==> src/rtl/chip8_pkg.sv <==
// Shared constants for the CHIP-8 fetch path.
//   ADDR_W   : byte address / program counter width
//   OPCODE_W : instruction width (two bytes, big-endian)
//   HI_A..VALID : fetch FSM state encoding (3 bits)
package chip8_pkg;
  localparam int ADDR_W   = 8;
  localparam int OPCODE_W = 16;

  // Each byte takes an address cycle (_A) and a data cycle (_D) so that both
  // combinational and 1-cycle registered memories return data in time.
  localparam logic [2:0] HI_A  = 3'd0;
  localparam logic [2:0] HI_D  = 3'd1;
  localparam logic [2:0] LO_A  = 3'd2;
  localparam logic [2:0] LO_D  = 3'd3;
  localparam logic [2:0] VALID = 3'd4;
endpackage

==> src/rtl/chip8_pc_unit.sv <==
// Program counter register for the CHIP-8 fetch unit.
//   clk, rst    : clock, synchronous active-high reset (pc <= RESET_PC)
//   load        : jump, pc <= load_value (wins over advance)
//   load_value  : jump target
//   advance     : an opcode was consumed, pc <= pc + 2
//   skip        : with advance, pc <= pc + 4 instead
//   pc          : current program counter
module chip8_pc_unit
  import chip8_pkg::*;
#(
  parameter int                AW       = 8,
  parameter logic [AW-1:0]     RESET_PC = '0
) (
  input  logic          clk,
  input  logic          rst,
  input  logic          load,
  input  logic [AW-1:0] load_value,
  input  logic          advance,
  input  logic          skip,
  output logic [AW-1:0] pc
);

  logic [AW-1:0] pc_q;
  logic [AW-1:0] pc_d;

  // Additions wrap naturally at AW bits.
  always_comb begin
    pc_d = pc_q;
    if (load) begin
      pc_d = load_value;
    end else if (advance) begin
      pc_d = skip ? (pc_q + AW'(4)) : (pc_q + AW'(2));
    end
  end

  always_ff @(posedge clk) begin
    if (rst) begin
      pc_q <= RESET_PC;
    end else begin
      pc_q <= pc_d;
    end
  end

  assign pc = pc_q;

endmodule

==> src/rtl/chip8_fetch_unit.sv <==
// CHIP-8 instruction fetch stage: reads two bytes per instruction from an
// 8-bit memory, assembles them big-endian and presents them to the decoder
// on a valid/ready handshake. Owns the program counter.
//   clk, rst         : clock, synchronous active-high reset
//   mem_addr, mem_rd : byte address and read request to memory
//   mem_read_data    : byte returned by memory
//   opcode, opcode_pc, opcode_valid, opcode_ready : decoder handshake
//   pc_load, pc_load_value : jump from execute (highest priority after rst)
//   pc_skip          : skip next instruction, honoured only on a transfer
module chip8_fetch_unit
  import chip8_pkg::*;
#(
  parameter logic [7:0] RESET_PC = 8'h00,
  parameter int         ADDR_W   = 8
) (
  input  logic                clk,
  input  logic                rst,
  output logic [ADDR_W-1:0]   mem_addr,
  output logic                mem_rd,
  input  logic [7:0]          mem_read_data,
  output logic [OPCODE_W-1:0] opcode,
  output logic [ADDR_W-1:0]   opcode_pc,
  output logic                opcode_valid,
  input  logic                opcode_ready,
  input  logic                pc_load,
  input  logic [ADDR_W-1:0]   pc_load_value,
  input  logic                pc_skip
);

  localparam logic [ADDR_W-1:0] RESET_PC_W = ADDR_W'(RESET_PC);

  logic [2:0]          state_q, state_d;
  logic [OPCODE_W-1:0] opcode_q, opcode_d;
  logic [ADDR_W-1:0]   opcode_pc_q, opcode_pc_d;
  logic                opcode_valid_q, opcode_valid_d;
  logic [ADDR_W-1:0]   pc;
  logic [ADDR_W-1:0]   pc_plus1;
  logic                transfer;

  assign transfer = opcode_valid_q && opcode_ready;
  assign pc_plus1 = pc + ADDR_W'(1);

  chip8_pc_unit #(
    .AW       (ADDR_W),
    .RESET_PC (RESET_PC_W)
  ) u_pc (
    .clk        (clk),
    .rst        (rst),
    .load       (pc_load),
    .load_value (pc_load_value),
    .advance    (transfer),
    .skip       (pc_skip),
    .pc         (pc)
  );

  always_comb begin
    state_d        = state_q;
    opcode_d       = opcode_q;
    opcode_pc_d    = opcode_pc_q;
    opcode_valid_d = opcode_valid_q;
    case (state_q)
      HI_A:  state_d = HI_D;
      HI_D: begin
        opcode_d[15:8] = mem_read_data;
        state_d        = LO_A;
      end
      LO_A:  state_d = LO_D;
      LO_D: begin
        opcode_d[7:0]  = mem_read_data;
        opcode_pc_d    = pc;
        opcode_valid_d = 1'b1;
        state_d        = VALID;
      end
      VALID: begin
        if (transfer) begin
          opcode_valid_d = 1'b0;
          state_d        = HI_A;
        end
      end
      default: state_d = HI_A;
    endcase
    // A jump aborts whatever is in flight; a byte captured this cycle is
    // dropped by keeping the previous opcode register contents.
    if (pc_load) begin
      state_d        = HI_A;
      opcode_d       = opcode_q;
      opcode_pc_d    = opcode_pc_q;
      opcode_valid_d = 1'b0;
    end
  end

  always_ff @(posedge clk) begin
    if (rst) begin
      state_q        <= HI_A;
      opcode_q       <= '0;
      opcode_pc_q    <= RESET_PC_W;
      opcode_valid_q <= 1'b0;
    end else begin
      state_q        <= state_d;
      opcode_q       <= opcode_d;
      opcode_pc_q    <= opcode_pc_d;
      opcode_valid_q <= opcode_valid_d;
    end
  end

  // Address is held for both cycles of each byte so data is stable at the
  // end of the second; the memory is idle while holding a presented opcode.
  always_comb begin
    mem_addr = pc;
    mem_rd   = 1'b0;
    if (rst) begin
      mem_addr = RESET_PC_W;
    end else begin
      case (state_q)
        HI_A, HI_D: begin
          mem_addr = pc;
          mem_rd   = 1'b1;
        end
        LO_A, LO_D: begin
          mem_addr = pc_plus1;
          mem_rd   = 1'b1;
        end
        default: begin
          mem_addr = pc;
          mem_rd   = 1'b0;
        end
      endcase
    end
  end

  assign opcode       = opcode_q;
  assign opcode_pc    = opcode_pc_q;
  assign opcode_valid = opcode_valid_q;

endmodule

==> config.mk <==
export PLATFORM = ihp-sg13g2
export DESIGN_NAME = chip8_fetch_unit
export DESIGN_NICKNAME = d
export VERILOG_FILES = /design/src/rtl/chip8_pkg.sv /design/src/rtl/chip8_pc_unit.sv /design/src/rtl/chip8_fetch_unit.sv
export SDC_FILE = /design/constraint.sdc
export NUM_CORES = 1
export LEC_CHECK = 0
export ABC_CLOCK_PERIOD_IN_PS = 800
export BUFFER_PORTS_ARGS = -buffer_cell sg13g2_buf_2
export CORE_MARGIN = 20
export CORE_UTILIZATION = 32
export CTS_BUF_LIST = sg13g2_buf_4
export DETAILED_ROUTE_END_ITERATION = 8
export GPL_ROUTABILITY_DRIVEN = 0
export HOLD_SLACK_MARGIN = 0.02
export MAX_ROUTING_LAYER = Metal4
export PLACE_DENSITY_LB_ADDON = 0.08
export SLEW_MARGIN = 40
export SYNTH_ARGS = -nofsm -noshare
export SYNTH_HDL_FRONTEND = slang
export SYNTH_SLANG_ARGS = --single-unit
export TNS_END_PERCENT = 5
==> constraint.sdc <==
create_clock -name clk -period 0.8 [get_ports clk]
set_input_delay 0.08 -clock clk [delete_from_list [all_inputs] [get_ports clk]]
set_output_delay 0.08 -clock clk [all_outputs]
set_load 0.01 [all_outputs]
# Word-level counts from Yosys, hierarchy flattened
# Cells that the tools add are included.
dict set report word_totals {
  ff_bits 36
  inputBits 21
  out_inout_bits 34
  word_cells 36
}
dict set report classes {
  n_bitwise 1
  n_mux 11
  eq_ne 5
  n_reduce_logical 10
  addsub 3
}
# cell count
set ops {}
lappend ops {{8-bit 2-to-1 mux} 5}
lappend ops {{3-bit case mux with 5 select lines} 1}
lappend ops {{8-bit by 1-bit adder with 8-bit output, second input constant} 1}
lappend ops {{8-bit by 2-bit adder with 8-bit output, second input constant} 1}
lappend ops {{8-bit by 3-bit adder with 8-bit output, second input constant} 1}
lappend ops {{3-bit by 2-bit == test with 1-bit output, second input constant} 2}
lappend ops {{2-bit AND reduction} 3}
lappend ops {{2-bit nonzero test} 2}
lappend ops {{2-bit OR reduction} 2}
lappend ops {{4-bit OR reduction} 1}
lappend ops {{3-bit by 1-bit == test with 1-bit output, second input constant} 1}
lappend ops {{3-bit == test, second input constant} 1}
lappend ops {{3-bit logical NOT} 1}
lappend ops {{1-bit 2-to-1 mux} 3}
lappend ops {{3-bit 2-to-1 mux} 1}
lappend ops {{2-bit != test, second input constant} 1}
lappend ops {{1-bit case mux with 2 select lines} 1}
lappend ops {{1-bit logical AND} 1}
lappend ops {{1-bit inverter} 1}

# Depth between registers and ports, before layout
dict set report depth {
  depth_word 4
  ltp_mapped 7
  ltp_nobuf 4
}

# By module
# Synthesis repeated with hierarchy kept, for this count alone.
dict set report hier_totals {
  cells_unflattened 211
  area_unflattened_um2 3349.4
}
# mod seq_area_each_um2 area_each_um2 n_inst cells_each
set modules_own_cells {}
lappend modules_own_cells {chip8_fetch_unit 1371.7 2527.5 1 157}
lappend modules_own_cells {chip8_pc_unit 391.9 821.9 1 54}

# Worst setup path before layout
# OpenSTA, ideal clock, no wires.
dict set report synth_path {
  kind {register -> register}
  from {register u_pc.pc_q[3] (netlist: u_pc.pc[3])}
  to {register u_pc.pc_q[7] (netlist: u_pc.pc[7])}
  period_less_slack_ps 908
  path_buffers 0
  path_stages_with_launch 5
  t_required_ps 671
  setup_ps 129
  arrival_time_ps 780
  setup_slack_ps -108
  path_cell_list {dfrbpq_1 -> nand4_1 -> nor4_1 -> xnor2_1 -> a21oi_1}
}
dict set report synth_via {
  elab_chain_cells 4
  elab_cells_between_ends 5
  cone_classes {add/sub (2); mux (3)}
}
# item line
set synth_rtl {}
lappend synth_rtl {{from (decl)} chip8_pc_unit.sv:23} ;# logic [AW-1:0] pc_q;
lappend synth_rtl {{from (signal assigned)} chip8_pc_unit.sv:40} ;# pc_q <= pc_d;
lappend synth_rtl {{8-bit by 2-bit adder with 8-bit output / 8-bit by 3-bit adder with 8-bit output (equally long branches)} chip8_pc_unit.sv:32} ;# pc_d = skip ? (pc_q + AW'(4)) : (pc_q + AW'(2));
lappend synth_rtl {{8-bit 2-to-1 mux *} chip8_pc_unit.sv:32}
lappend synth_rtl {{8-bit 2-to-1 mux *} chip8_pc_unit.sv:31} ;# end else if (advance) begin
lappend synth_rtl {{8-bit 2-to-1 mux *} chip8_pc_unit.sv:29} ;# if (load) begin
# Every way passes the cells marked *; elsewhere a longest branch is shown, timed or not. The select of a mux whose other input is x is not followed.
# A chain may end at the register's enable or synchronous reset.

# Worst setup path after layout
dict set report layout_path {
  from {register state_q[2]}
  to {output mem_addr[5]}
}
dict set report layout_via {
  elab_chain_cells 4
  elab_cells_between_ends 5
  cone_classes {eq/ne (2); mux (2); reduce/logical (1)}
}
# item line
set layout_rtl {}
lappend layout_rtl {{from (decl)} chip8_fetch_unit.sv:32} ;# logic [2:0] state_q, state_d;
lappend layout_rtl {{from (signal assigned)} chip8_fetch_unit.sv:99} ;# state_q <= state_d;
lappend layout_rtl {{3-bit by 2-bit == test with 1-bit output} chip8_fetch_unit.sv:114} ;# case (state_q)
lappend layout_rtl {{2-bit OR reduction *} chip8_fetch_unit.sv:114}
lappend layout_rtl {{8-bit 2-to-1 mux *} chip8_fetch_unit.sv:114}
lappend layout_rtl {{8-bit 2-to-1 mux *} chip8_fetch_unit.sv:111} ;# if (rst) begin
lappend layout_rtl {{to (decl)} chip8_fetch_unit.sv:18} ;# output logic [ADDR_W-1:0] mem_addr,
# Every way passes the cells marked *; elsewhere a longest branch is shown, timed or not.

==> impl_metrics.prom <==
# TYPE chip_impl_metric gauge
chip_impl_metric{name="post-route-cell-area",unit="mm²"} 0.00507
chip_impl_metric{name="synthCells",unit=""} 206
chip_impl_metric{name="whs_path_depth",unit=""} 3
chip_impl_metric{name="timing.critical_path.arrival",unit="ns"} 1.04
chip_impl_metric{name="drt-total-wl",unit="µm"} 7660
chip_impl_metric{name="synthesis.area",unit="mm²"} 0.00343
chip_impl_metric{name="groute.usage.overall",unit="%"} 7.34
chip_impl_info{name="crit_slowest_cell",value="sg13g2_dfrbpq_1"} 1
chip_impl_metric{name="final-hold-violation-count",unit=""} 0
chip_impl_metric{name="place_area",unit="mm²"} 0.00453
chip_impl_metric{name="number_of_max_fanout_violations_in_the_final_report",unit=""} 0
chip_impl_metric{name="pre_cts_slack",unit="ns"} -0.156
chip_impl_metric{name="die_height",unit="µm"} 144
chip_impl_metric{name="start_util",unit="%"} 33.8
chip_impl_metric{name="synth_sequential_area_ratio",unit="%"} 51.4
chip_impl_metric{name="p_comb_share",unit="%"} 8.9
chip_impl_metric{name="grt_start_max_net_pins",unit=""} 9
chip_impl_info{name="cp-endpoint",value="mem_addr[5]"} 1
chip_impl_metric{name="netlist.area_leader.share",unit="%"} 51.4
chip_impl_metric{name="synth_area_per_cell",unit="µm²"} 16.6
chip_impl_metric{name="worst_setup_slack_for_register_to_register_paths",unit="ns"} -0.22
chip_impl_metric{name="min_period",unit="ns"} 1.12
chip_impl_metric{name="period_share",unit="%"} 140
chip_impl_metric{name="place.detailed.instances",unit=""} 329
chip_impl_info{name="worst_path_dominant_cell_family",value="simple AND/OR/NAND/NOR gates"} 1
chip_impl_metric{name="yosys_warnings",unit=""} 1
chip_impl_metric{name="grt_pass1_wl",unit="µm"} 11800
chip_impl_metric{name="drtPass1Iterations",unit=""} 4
chip_impl_metric{name="clock_latency",unit="ns"} 0.23
chip_impl_metric{name="non_filler_cells_final",unit=""} 356
chip_impl_metric{name="maxSlewHeadroom",unit="%"} 93.1
chip_impl_metric{name="antenna_cells",unit=""} 0
chip_impl_metric{name="rr_worst_depth",unit=""} 7
chip_impl_metric{name="num_vias",unit=""} 1725
chip_impl_metric{name="synth-seq-cells",unit=""} 36
chip_impl_metric{name="clockPowerShare",unit="%"} 23.9
chip_impl_metric{name="max_stage_delay",unit="ns"} 0.19
chip_impl_info{name="post_synth_main_area_contributors",value="sg13g2_dfrbpq_1 (51%), sg13g2_nand2_1 (8.9%), sg13g2_a21oi_1 (6.1%)"} 1
chip_impl_metric{name="pin_slew_with_the_least_headroom_to_its_limit",unit="ns"} 0.173
chip_impl_info{name="cts_tree",value="built"} 1
chip_impl_metric{name="clkSlewWorstSetupHoldPaths",unit="ns"} 0.04
chip_impl_metric{name="worstPathMaxFanout",unit=""} 7
chip_impl_metric{name="initial_antenna_violation_count",unit=""} 0
chip_impl_metric{name="design.die.area",unit="mm²"} 0.0206
chip_impl_info{name="cells_along_the_critical_path",value="nand3b_1 -> buf_4 -> nor4_2 -> xnor2_1 -> nor2_1 -> buf_2"} 1
chip_impl_metric{name="maxCapViolCount",unit=""} 0
chip_impl_metric{name="cts_max_path_buffers",unit=""} 2
chip_impl_info{name="reg2reg_from",value="u_pc.pc[3]$_SDFFE_PP0P_"} 1
chip_impl_metric{name="power_leakage",unit="nW"} 339
chip_impl_metric{name="die_outline_width",unit="µm"} 144
chip_impl_info{name="synth_top_area_cell",value="sg13g2_dfrbpq_1"} 1
chip_impl_metric{name="fmaxAchievable",unit="GHz"} 0.895
chip_impl_metric{name="powerDensity",unit="mW/mm²"} 736
chip_impl_metric{name="detail-route-antenna-nets",unit=""} 0
chip_impl_metric{name="dr.first_iter.drc_count",unit=""} 43
chip_impl_metric{name="fill_cells",unit=""} 633
chip_impl_metric{name="core_area",unit="mm²"} 0.0101
chip_impl_info{name="timing.setup.critical_path_class",value="flip-flop to primary output"} 1
chip_impl_info{name="commonest_non_fill_non_tap_cell_in_the_layout",value="sg13g2_buf_2"} 1
chip_impl_metric{name="placement.io_buffers",unit=""} 54
chip_impl_metric{name="timing.critical_path.buf_inv",unit=""} 2
chip_impl_info{name="grt_setup_unrepaired",value="true"} 1
chip_impl_metric{name="power.net_switching",unit="µW"} 646
chip_impl_metric{name="clock_tree.htree_level_count",unit=""} 3
chip_impl_info{name="critical_path_startpoint_category",value="flip-flop"} 1
chip_impl_metric{name="layout-drive-gt1-share",unit="%"} 42.1
chip_impl_info{name="regToRegEndpoint",value="u_pc.pc[7]$_SDFFE_PP0P_"} 1
chip_impl_info{name="clock-root-buffer",value="sg13g2_buf_4"} 1
chip_impl_metric{name="intPower",unit="mW"} 3.08
chip_impl_info{name="critPathCaptureType",value="primary output"} 1
chip_impl_metric{name="hpwl",unit="µm"} 5940
chip_impl_metric{name="critical_path_cell_count",unit=""} 6
chip_impl_info{name="violations_in_the_final_reports",value="setup timing"} 1
chip_impl_metric{name="power.sequential.fraction",unit="%"} 67.2
chip_impl_metric{name="final-max-slew-violation-count",unit=""} 0
chip_impl_metric{name="yosysUniqueCellTypes",unit=""} 24
chip_impl_metric{name="timing.clock.skew",unit="ns"} 0.00569
chip_impl_metric{name="wire_per_inst",unit="µm"} 21.5
chip_impl_info{name="timing.critical_path.from",value="state_q[2]$_SDFFE_PP0P_"} 1
chip_impl_info{name="hold_class",value="input port to flip-flop"} 1
chip_impl_metric{name="std_cell_rows",unit=""} 26
chip_impl_metric{name="via_per_inst",unit=""} 4.85
chip_impl_metric{name="num-nets-final",unit=""} 372
chip_impl_metric{name="first_global_vias",unit=""} 1880
chip_impl_metric{name="io_pins",unit=""} 55
chip_impl_metric{name="drc",unit=""} 0
chip_impl_info{name="result_of_the_run",value="finished, violations left"} 1
chip_impl_metric{name="tap_cells",unit=""} 0
chip_impl_metric{name="swShare",unit="%"} 17.3
chip_impl_metric{name="syn_to_final_growth",unit="%"} 47.7
chip_impl_metric{name="ir_drop",unit="V"} 0.0251
chip_impl_metric{name="cts_num_sinks",unit=""} 36
chip_impl_metric{name="overflow",unit=""} 0
chip_impl_metric{name="setup-violations-final",unit=""} 39
chip_impl_metric{name="fin_util",unit="%"} 49.9
chip_impl_info{name="layout_common_cells",value="sg13g2_buf_2 (65), sg13g2_tiehi (36), sg13g2_nand2_1 (32)"} 1
chip_impl_metric{name="timing.critical_path.required",unit="ns"} 0.72
chip_impl_metric{name="cts_made_buffers",unit=""} 9
chip_impl_metric{name="fin_ws",unit="ns"} -0.318
## layout make-up
cell class	instances	area, µm²	share of cell area [%]
clock buffers	9	131	2.58
clock inverters	7	38.1	0.752
inverters	8	54.4	1.07
multi-input cells	148	1600	31.5
flip-flops and latches	36	1780	35.1
tie cells	36	261	5.16
repair buffers	112	1210	23.9
## registers in the layout (all words and copies together), names as in the netlist
signal	cells
opcode_valid	1
state_q	3
opcode	16
opcode_pc	8
u_pc.pc	8
## synth_stat cells
cell,number
sg13g2_nand2_1,42
sg13g2_dfrbpq_1,36
sg13g2_a21oi_1,23
sg13g2_xnor2_1,14
sg13g2_nor2_1,12
sg13g2_a21oi_2,10
sg13g2_nand2_2,10
sg13g2_inv_1,8
sg13g2_nor3_1,8
sg13g2_nor4_1,7
sg13g2_o21ai_1,7
sg13g2_buf_1,6
sg13g2_nand3_1,4
sg13g2_nand4_1,4
sg13g2_buf_4,3
sg13g2_buf_8,3
sg13g2_nor3_2,2
sg13g2_a22oi_1,1
sg13g2_buf_2,1
sg13g2_nand2b_2,1
sg13g2_nand3b_1,1
sg13g2_nor2b_2,1
sg13g2_or4_1,1
sg13g2_tiehi,1
## stage by stage
| stage | total power [mW] | hold slack (ns) | TNS, ns |
|---|---|---|---|
| after global placement | 2.82 | 0.255 | -4.09 |
| after global routing | 3.88 | 0.0237 | -6.60 |
| after detailed placement | 2.82 | 0.256 | -3.58 |
| after CTS | 3.75 | 0.0201 | -4.99 |
| final | 3.73 | 0.0282 | -4.22 |
| after floorplan | 2.68 | 0.179 | -0.870 |
## worst min path at each step
stage | slack [ns] | from | end
5_1_grt | 0.02 | mem_read_data[0] | opcode[0]$_SDFFE_PP0P_
3_5_place_dp | 0.26 | mem_read_data[7] | opcode[7]$_SDFFE_PP0P_
6_report | 0.03 | mem_read_data[0] | opcode[0]$_SDFFE_PP0P_
3_3_place_gp | 0.25 | mem_read_data[7] | opcode[7]$_SDFFE_PP0P_
2_1_floorplan | 0.18 | mem_read_data[1] | opcode[1]$_SDFFE_PP0P_
4_1_cts | 0.02 | mem_read_data[2] | opcode[2]$_SDFFE_PP0P_
## tightest hold or removal path: stages
cell and delay [ns]:
sg13g2_buf_2 0.06, sg13g2_nand2_1 0.03, sg13g2_a21oi_1 0.05
## routing by layer
metal | part of all wire, % | wire [µm] | vias up | GRT usage [%]
Metal5 | 0 | 0 | - | -
Metal3 | 48 | 3670 | 5 | 9.25
Metal4 | 0.37 | 28 | 0 | 0
Metal1 | - | - | 973 | -
Metal2 | 52 | 3960 | 747 | 12.2
## cell families (layout without fill, tap and decap cells)
family                 after synthesis  in the layout  synth area share, %
AO/OA/AOI/OAI                       41             41                 12.5
XOR/XNOR                            14             14                 5.93
buffers and inverters               21            136                 6.14
flip-flops                          36             36                 51.4
other                                1             36                0.212
AND/OR/NAND/NOR                     93             93                 23.8
## power by group through the flow
stage	combinational [mW]	sequential [mW]	clock [mW]
5_1_grt	0.369	2.50	1.01
6_report	0.333	2.50	0.892
3_5_place_dp	0.291	2.53	0
4_1_cts	0.317	2.50	0.932
3_3_place_gp	0.294	2.53	0
2_1_floorplan	0.136	2.54	0
## what timing repair did
item,CTS,global route
gates resized for setup,20,20
pin swaps,10,8
setup endpoints to repair,41,42
hold buffers,5,3
setup buffers,2,1
cloned,0,0
hold endpoints to repair,6,3
Power figures use the tool's default switching activity.
